--- config.mk ---
export PLATFORM = asap7
export DESIGN_NAME = interrupt_arbiter
export DESIGN_NICKNAME = d
export VERILOG_FILES = /design/src/rtl/interrupt_arbiter.sv
export SDC_FILE = /design/constraint.sdc
export NUM_CORES = 1
export LEC_CHECK = 0
export ABC_AREA = 1
export BUFFER_PORTS_ARGS = -buffer_cell BUFx2_ASAP7_75t_R
export CORE_MARGIN = 2
export CORE_UTILIZATION = 30
export CORNER = TC
export DETAILED_ROUTE_END_ITERATION = 7
export SYNTH_ARGS = -nofsm -noshare
export SYNTH_HDL_FRONTEND = slang
export SYNTH_SLANG_ARGS = --single-unit
--- constraint.sdc ---
# times in ps, capacitances in fF
create_clock -name clk -period 380 [get_ports clk]
set_clock_uncertainty 5 [all_clocks]
set_input_delay 114 -clock clk [delete_from_list [all_inputs] [get_ports clk]]
set_output_delay 114 -clock clk [all_outputs]
set_load 0.5 [all_outputs]
--- src/rtl/interrupt_arbiter.sv ---
// Synchronises and edge-detects interrupt lines, holds them pending behind a mask,
// and grants one at a time (lowest index first) with a vector address; all outputs registered.
module interrupt_arbiter #(
    parameter int                DATA_WIDTH = 8,
    parameter int                ADDR_WIDTH = 16,
    parameter logic [ADDR_WIDTH-1:0] MASK_ADDR  = 16'hFF00,
    parameter logic [ADDR_WIDTH-1:0] PEND_ADDR  = 16'hFF01,
    parameter logic [ADDR_WIDTH-1:0] ISR_ADDR   = 16'hFF02,
    parameter logic [ADDR_WIDTH-1:0] EOI_ADDR   = 16'hFF03,
    parameter logic [ADDR_WIDTH-1:0] VEC_BASE   = 16'h0010,
    parameter int                VEC_STRIDE = 4
) (
    input  logic                  clk,
    input  logic                  rst,
    input  logic [DATA_WIDTH-1:0] irq_in,
    input  logic                  we,
    input  logic                  rd,
    input  logic [ADDR_WIDTH-1:0] addr,
    input  logic [DATA_WIDTH-1:0] wdata,
    output logic [DATA_WIDTH-1:0] rdata,
    output logic                  irq_req,
    output logic [ADDR_WIDTH-1:0] irq_vec,
    input  logic                  irq_ack,
    output logic [DATA_WIDTH-1:0] in_service
);
    localparam int IW = $clog2(DATA_WIDTH);

    typedef enum logic [1:0] {IDLE, REQ, SERVICE} state_t;

    state_t                  state_q;
    logic [DATA_WIDTH-1:0]   sync1_q, sync2_q, prev_q;
    logic [DATA_WIDTH-1:0]   pend_q, pend_d, mask_q, isr_q, rdata_q, rd_val;
    logic [IW-1:0]           idx_q, win_idx;
    logic                    win_vld;
    logic                    irq_req_q;
    logic [ADDR_WIDTH-1:0]   irq_vec_q;
    logic [DATA_WIDTH-1:0]   eligible, edge_det, idx_onehot, clr_bits;
    logic                    wr_mask, wr_pend, wr_eoi, win_ok, ack_take;

    assign wr_mask    = we && (addr == MASK_ADDR);
    assign wr_pend    = we && (addr == PEND_ADDR);
    assign wr_eoi     = we && (addr == EOI_ADDR);
    assign edge_det   = sync2_q & ~prev_q;
    assign eligible   = pend_q & mask_q;
    assign idx_onehot = DATA_WIDTH'(1) << idx_q;
    assign win_ok     = pend_q[idx_q] & mask_q[idx_q];
    assign ack_take   = (state_q == REQ) && win_ok && irq_ack;

    // Lowest index wins: scan downward so the last hit is the smallest index.
    always_comb begin
        win_vld = 1'b0;
        win_idx = '0;
        for (int i = DATA_WIDTH - 1; i >= 0; i--) begin
            if (eligible[i]) begin
                win_vld = 1'b1;
                win_idx = IW'(i);
            end
        end
    end

    // A fresh edge is OR'ed in last so it beats a same-cycle software clear.
    always_comb begin
        clr_bits = '0;
        if (wr_pend)  clr_bits = clr_bits | wdata;
        if (ack_take) clr_bits = clr_bits | idx_onehot;
        pend_d = (pend_q & ~clr_bits) | edge_det;
    end

    always_comb begin
        rd_val = '0;
        if (addr == MASK_ADDR)      rd_val = mask_q;
        else if (addr == PEND_ADDR) rd_val = pend_q;
        else if (addr == ISR_ADDR)  rd_val = isr_q;
    end

    always_ff @(posedge clk or posedge rst) begin
        if (rst) begin
            sync1_q <= '0;
            sync2_q <= '0;
            prev_q  <= '0;
            pend_q  <= '0;
            mask_q  <= '0;
            rdata_q <= '0;
        end else begin
            sync1_q <= irq_in;
            sync2_q <= sync1_q;
            prev_q  <= sync2_q;
            pend_q  <= pend_d;
            if (wr_mask) mask_q <= wdata;
            if (rd)      rdata_q <= rd_val;
        end
    end

    always_ff @(posedge clk or posedge rst) begin
        if (rst) begin
            state_q   <= IDLE;
            idx_q     <= '0;
            irq_req_q <= 1'b0;
            irq_vec_q <= '0;
            isr_q     <= '0;
        end else begin
            case (state_q)
                IDLE: begin
                    if (win_vld) begin
                        idx_q     <= win_idx;
                        irq_req_q <= 1'b1;
                        irq_vec_q <= VEC_BASE + ADDR_WIDTH'(win_idx) * ADDR_WIDTH'(VEC_STRIDE);
                        state_q   <= REQ;
                    end
                end
                REQ: begin
                    if (!win_ok) begin
                        irq_req_q <= 1'b0;
                        state_q   <= IDLE;
                    end else if (irq_ack) begin
                        irq_req_q <= 1'b0;
                        isr_q     <= idx_onehot;
                        state_q   <= SERVICE;
                    end
                end
                SERVICE: begin
                    if (wr_eoi) begin
                        isr_q   <= '0;
                        state_q <= IDLE;
                    end
                end
                default: begin
                    irq_req_q <= 1'b0;
                    state_q   <= IDLE;
                end
            endcase
        end
    end

    assign rdata      = rdata_q;
    assign irq_req    = irq_req_q;
    assign irq_vec    = irq_vec_q;
    assign in_service = isr_q;
endmodule

==> flow_metrics.env, run 1 <==
export IMPL_worst_path_max_fanout=9
export IMPL_fillerInstances=819
export IMPL_pin_count_of_the_biggest_net_entering_global_routing=38
export IMPL_setup_fix_bufs_post_cts=0
export IMPL_wl_m4_um=100
export IMPL_max_clock_path_buffers=2
export IMPL_max_cap_viol_count=0
export IMPL_final_core_util=0.3764
export IMPL_reg2reg_slack_ps=42
export IMPL_tritoncts_clock_tree="built"
export IMPL_max_stage_delay_ps=95
export IMPL_root_buffer="BUFx4_ASAP7_75t_R"
export IMPL_worstSkewPairLatency_ps=63
export IMPL_die_h_um=16.71
export IMPL_postSynthAreaPerCell_um2=0.1364
export IMPL_via_count=3318
export IMPL_overflow=0
export IMPL_die_w_um=16.71
export IMPL_dominantRegCellSynth="DFFASRHQNx1_ASAP7_75t_R"
export IMPL_start_util=0.3086
export IMPL_grt_pass1_vias=3193
export IMPL_cts_sinks=63
export IMPL_power_density_mw_per_mm2=5687
export IMPL_cell_taking_the_most_area_after_synthesis="DFFASRHQNx1_ASAP7_75t_R"
export IMPL_switching_power_uw=96.91
export IMPL_end_kind="primary output"
export IMPL_max_slew_margin_rel=0.5993
export IMPL_mostFrequentLayoutCell="INVx1_ASAP7_75t_R"
export IMPL_tns_ps=0
export IMPL_vdd_ir_drop_max_mv=1.474
export IMPL_finalSetupViolations=0
export IMPL_rows=46
export IMPL_synth_seq_area_share=0.4931
export IMPL_area_growth_synth_to_final_pct=21.97
export IMPL_worst_path_max_delay_cell="DFFASRHQNx1_ASAP7_75t_R"
export IMPL_finalWorstPathRequiredPeriod_ps=340.5
export IMPL_dr_first_iter_drc_count=66
export IMPL_leakagePower_uw=0.04337
export IMPL_finalWirelength_um=1052
export IMPL_netlist_area_leader_share=0.4931
export IMPL_detail_route_wirelength_m2_um=390
export IMPL_final_cell_mix="INVx1_ASAP7_75t_R (82), DFFASRHQNx1_ASAP7_75t_R (63), TIEHIx1_ASAP7_75t_R (63)"
export IMPL_postCtsHoldBufs=0
export IMPL_buffer_ports_inserted=57
export IMPL_cts_clk_slew_worst_paths_ps=22
export IMPL_n_antenna_cell=0
export IMPL_drive_above_1_share=0.1926
export IMPL_avg_vias_per_cell=5.721
export IMPL_path_cells="INVx2 -> BUFx2"
export IMPL_p_seq_frac=0.460
export IMPL_final_hold_viol_count=0
export IMPL_postSynthRegisterBits=63
export IMPL_gp_congestion=0.5461
export IMPL_synth_async_reset_ratio=1.000
export IMPL_io_count=70
export IMPL_syn_inst=355
export IMPL_post_route_drc_count=0
export IMPL_path_class="reg -> out"
export IMPL_timing_final_ws_setup_ps=39.49
export IMPL_p_comb_frac=0.096
export IMPL_critical_path_startpoint_type="flip-flop"
export IMPL_grt_total_usage=0.04760
export IMPL_report_final_slew_viol_count=0
export IMPL_core_area_um2=156.9
export IMPL_cts_inserted_buffers=9
export IMPL_grt_first_pass_wirelength_um=1670
export IMPL_detailroute_wirelength_m3_um=487
export IMPL_required_ps=261
export IMPL_final_min_period_over_clock_period=0.8961
export IMPL_p_clk_frac=0.444
export IMPL_total_die_area_um2=279.1
export IMPL_synth_lib_cells_used_distinct=27
export IMPL_nets=520
export IMPL_cts_repair_resize_count=0
export IMPL_wl_per_cell_um=1.814
export IMPL_p_sw_frac=0.2884
export IMPL_synth_area_leaders="DFFASRHQNx1_ASAP7_75t_R (49%), NOR2x1_ASAP7_75t_R (8.7%), INVx1_ASAP7_75t_R (7.5%)"
export IMPL_achievable_frequency_mhz=2937
export IMPL_dp_slack_ps=39.41
export IMPL_detail_route_first_pass_iterations=4
export IMPL_syn_cell_area_um2=48.44
export IMPL_p_int_uw=239.0
export IMPL_tightest_slew_ps=128.2
export IMPL_worst_hold_path_type="reg -> reg"
export IMPL_grt_setup_unrepaired="no"
export IMPL_dp_final_hpwl_um=865.1
export IMPL_cts_htree_levels=3
export IMPL_cp_arrival_ps=222
export IMPL_yosysWarnings=1
export IMPL_antenna_violating_nets_post_route=0
export IMPL_run_status="finished clean"
state kept, by name, summed over array words and instances (netlist names):
name / cells
mask_q: 8
irq_req: 1
prev_q: 8
sync1_q: 8
pend_q: 8
in_service: 8
sync2_q: 8
irq_vec: 1
rdata: 8
idx_q: 3
state_q: 2
cell usage after synthesis (all sizes together) (3+ instances only):
| cell type | number |
|---|---|
| AOI21 | 26 |
| OAI21 | 25 |
| AND2 | 6 |
| AOI22 | 9 |
| BUF | 18 |
| INV | 86 |
| DFFASRHQN | 63 |
| AND4 | 3 |
| OR3 | 7 |
| NOR2 | 51 |
| NAND2 | 26 |
| AO21 | 23 |
| AND3 | 5 |
area by class of cell:
type / instances / area, um2 / share of cell area
sequential: 63 / 23.88 / 0.4042
multi-input combinational: 186 / 18.91 / 0.3201
timing repair buffer: 62 / 4.651 / 0.07873
inverter: 86 / 3.878 / 0.06565
tie: 75 / 3.281 / 0.05553
tap: 92 / 2.683 / 0.04541
clock buffer: 12 / 1.473 / 0.02493
clock inverter: 4 / 0.3208 / 0.005429
final timing paths:
path / from / endpoint / cells after the start
max in group asynchronous: rst / mask_q[2] / 3
min reg2reg: sync1_q[6] / sync2_q[6] / 1
min in group asynchronous: rst / sync1_q[5] / 2
max: idx_q[2] / irq_vec[5] / 2
max reg2reg: idx_q[0] / in_service[7] / 9
min: sync1_q[6] / sync2_q[6] / 1
per-layer routing:
| metal | share of wire | track usage | up-vias |
|---|---|---|---|
| M4 | 0.095 | 0.02005 | 63 |
| M6 | 0 | 0 | 0 |
| M1 | - | - | 1262 |
| M5 | 0.069 | 0.02872 | 0 |
| M2 | 0.37 | 0.09759 | 1812 |
| M3 | 0.46 | 0.08820 | 181 |
| M7 | 0 | 0 | - |
power groups by stage:
stage / registers [uW] / logic (uW) / clock network, uW
finish: 155 / 32.1 / 149
global route: 155 / 34.9 / 160
CTS: 155 / 32.3 / 153
detailed placement: 159 / 32.3 / 0
global placement: 159 / 31.9 / 0
floorplan: 159 / 21.8 / 0
through the flow:
| stage | cell area (um2) | power (uW) | instances | hold WS [ps] |
|---|---|---|---|---|
| finish | 59.08 | 336.0 | 580 | 38.19 |
| floorplan | 51.63 | 180.9 | 428 | 41.63 |
| CTS | 59.08 | 339.7 | 580 | 38.35 |
| global route | 59.08 | 349.2 | 580 | 37.05 |
| global placement | 57.28 | 190.8 | 564 | 41.79 |
| detailed placement | 57.28 | 191.2 | 564 | 41.92 |
critical path: cells and delay by family (launching register included):
family	cells	cell delay, ps
buffers and inverters	2	62
flip-flops	1	95
cell families after synthesis:
| family | after synthesis | share of synthesized area |
|---|---|---|
| buf+inv | 104 | 0.1147 |
| simple gates | 100 | 0.1905 |
| compound gates | 86 | 0.1999 |
| flops | 63 | 0.4931 |
| other cells | 2 | 0.001806 |
(Power assumes the default switching activity.)
==> inputs of run 2 (changes only) <==
- ABC_AREA: 1 -> not set
==> run 2 against run 1 <==
Effect of this change: total power rose by 78%; sequential share of layout area increased by 2.5 points; final cell count fell by 11%; highest routed layer unchanged.
==> flow_metrics.env, run 2 <==
export IMPL_cp_arrival_ps=244
export IMPL_core_area_um2=145.0
export IMPL_drive_above_1_share=0.3192
export IMPL_report_final_slew_viol_count=0
export IMPL_n_antenna_cell=0
export IMPL_io_count=70
export IMPL_vdd_ir_drop_max_mv=2.236
export IMPL_final_cell_mix="DFFASRHQNx1_ASAP7_75t_R (63), TIEHIx1_ASAP7_75t_R (63), BUFx2_ASAP7_75t_R (57)"
export IMPL_yosys_cell_count_top_type="DFFASRHQNx1_ASAP7_75t_R"
export IMPL_worstPathBufferInverterCount=3
export IMPL_critical_path_top_delay_family="flip-flops"
export IMPL_die_w_um=16.26
export IMPL_setup_fix_bufs_post_cts=0
export IMPL_total_die_area_um2=264.5
export IMPL_overflow=0
export IMPL_max_clock_path_buffers=2
export IMPL_syn_inst=297
export IMPL_worst_path_max_delay_cell="DFFASRHQNx1_ASAP7_75t_R"
export IMPL_synth_area_leaders="DFFASRHQNx1_ASAP7_75t_R (53%), INVx1_ASAP7_75t_R (5.0%), NAND2x1_ASAP7_75t_R (3.3%)"
export IMPL_gr_usage_m3=0.08262
export IMPL_via_count=3115
export IMPL_synthTopCellsByCount="DFFASRHQNx1_ASAP7_75t_R (63), INVx1_ASAP7_75t_R (52), NAND2x1_ASAP7_75t_R (17), NOR2x1_ASAP7_75t_R (17), BUFx2_ASAP7_75t_R (16)"
export IMPL_final_min_period_over_clock_period=0.9555
export IMPL_tritoncts_clock_tree="built"
export IMPL_tns_ps=0
export IMPL_postCtsHoldBufs=0
export IMPL_cts_htree_levels=3
export IMPL_dr_first_iter_drc_count=102
export IMPL_synth_lib_cells_used_distinct=33
export IMPL_leakagePower_uw=0.03738
export IMPL_final_hold_viol_count=0
export IMPL_yosysWarnings=1
export IMPL_tightest_slew_ps=155.6
export IMPL_run_status="finished clean"
export IMPL_postSynthAreaPerCell_um2=0.1519
export IMPL_max_slew_margin_rel=0.5138
export IMPL_path_class="reg -> out"
export IMPL_gp_congestion=0.5777
export IMPL_post_route_drc_count=0
export IMPL_synth_async_reset_ratio=1.000
export IMPL_worst_path_max_fanout=9
export IMPL_cts_sinks=63
export IMPL_avg_vias_per_cell=6.060
export IMPL_required_ps=261
export IMPL_post_layout_inst_area_um2=55.68
export IMPL_detail_route_first_pass_iterations=4
export IMPL_buffer_ports_inserted=57
export IMPL_max_cap_viol_count=0
export IMPL_synth_seq_area_share=0.5294
export IMPL_worst_hold_path_type="reg -> reg"
export IMPL_path_cells="INVx2 -> BUFx3 -> BUFx2"
export IMPL_syn_cell_area_um2=45.11
export IMPL_pin_count_of_the_biggest_net_entering_global_routing=34
export IMPL_grt_first_pass_wirelength_um=1497
export IMPL_finalSetupViolations=0
export IMPL_cell_taking_the_most_area_after_synthesis="DFFASRHQNx1_ASAP7_75t_R"
export IMPL_dp_final_hpwl_um=771.2
export IMPL_postSynthRegisterBits=63
export IMPL_die_h_um=16.26
export IMPL_fillerInstances=714
export IMPL_start_util=0.3111
export IMPL_netlist_area_leader_share=0.5294
export IMPL_power_density_mw_per_mm2=10770
export IMPL_finalWirelength_um=965
export IMPL_grt_m4_usage=0.02227
export IMPL_dominantRegCellSynth="DFFASRHQNx1_ASAP7_75t_R"
export IMPL_cts_inserted_buffers=9
export IMPL_area_growth_synth_to_final_pct=23.43
export IMPL_worstSkewPairLatency_ps=63
export IMPL_finalWorstPathRequiredPeriod_ps=363.1
export IMPL_grt_total_usage=0.04511
export IMPL_nets=458
export IMPL_end_kind="primary output"
export IMPL_wl_per_cell_um=1.877
export IMPL_dpl_cell_area_um2=53.73
export IMPL_grt_setup_unrepaired="no"
export IMPL_critical_path_startpoint_type="flip-flop"
export IMPL_grt_pass1_vias=2825
export IMPL_root_buffer="BUFx4_ASAP7_75t_R"
export IMPL_use_m2=0.09635
export IMPL_antenna_violating_nets_post_route=0
export IMPL_rows=44
export IMPL_cts_clk_slew_worst_paths_ps=22
export IMPL_achievable_frequency_mhz=2754
export IMPL_most_crowded_layer_gr="M2"
export IMPL_max_stage_delay_ps=93
run 2: routing by layer:
layer  wire [um]  vias to the layer above
M7             0                        -
M6             0                        0
M5            50                        0
M4           107                       54
M3           447                      195
M2           359                     1702
M1             -                     1164
run 2: final timing paths:
path	startpoint	to	slack, ps	cells after the start
min in group asynchronous	rst	sync1_q[0]	72	2
setup / recovery	idx_q[1]	irq_vec[3]	17	3
setup reg to reg	idx_q[1]	in_service[4]	59	5
hold / removal	sync1_q[1]	sync2_q[1]	40	1
max in group asynchronous	rst	state_q[0]	209	3
hold reg to reg	sync1_q[1]	sync2_q[1]	40	1
run 2: power by group:
group | internal [uW] | leakage, uW | switching [uW]
Clock | 81.6 | 0.00251 | 77.7
Combinational | 97.2 | 0.0235 | 96.6
Sequential | 206 | 0.0114 | 39.8
Total | 385 | 0.0374 | 214
run 2: timing repair:
item | 4_1_cts | 5_1_grt
gates resized for setup | 0 | 1
endpoints found under the setup margin | 0 | 1
endpoints found under the hold margin | 0 | 0
run 2: cell type report:
cell class                      count  area (um2)  area share
Sequential cell                    63       23.88      0.4289
Multi-Input combinational cell    158       17.09      0.3069
Timing Repair Buffer               61       4.564     0.08196
Tie cell                           75       3.281     0.05892
Tap cell                           88       2.566     0.04609
Inverter                           53       2.362     0.04242
Clock buffer                       12       1.531     0.02749
Clock inverter                      4      0.4082    0.007332
run 2: cells by family (layout without fill, tap and decap cells):
logic type,count (synthesis),in the layout,synth area share
buf+inv,74,130,0.08985
compound gates,73,73,0.1955
other cells,2,75,0.001939
simple gates,85,85,0.1833
flops,63,63,0.5294
run 2: worst register-to-register path, stage delays in order (launching register included):
cell and delay (ps):
DFFASRHQNx1_ASAP7_75t_R 93, OR3x1_ASAP7_75t_R 49, OA211x2_ASAP7_75t_R 39, OR3x1_ASAP7_75t_R 41, AO21x1_ASAP7_75t_R 50, AO21x2_ASAP7_75t_R 39
run 2: stage by stage:
step                      hold WS, ps  utilization  setup slack (ps)  std cells  total power, uW
final                           39.89       0.3841             16.91        514            599.4
after global routing            37.45       0.3841             9.576        514            623.5
after CTS                       39.73       0.3840             2.537        514            602.8
after detailed placement        41.95       0.3706             28.08        498            445.0
after global placement          41.67       0.3706             32.61        498            442.9
after floorplan                 41.63            -             57.94        370            405.6
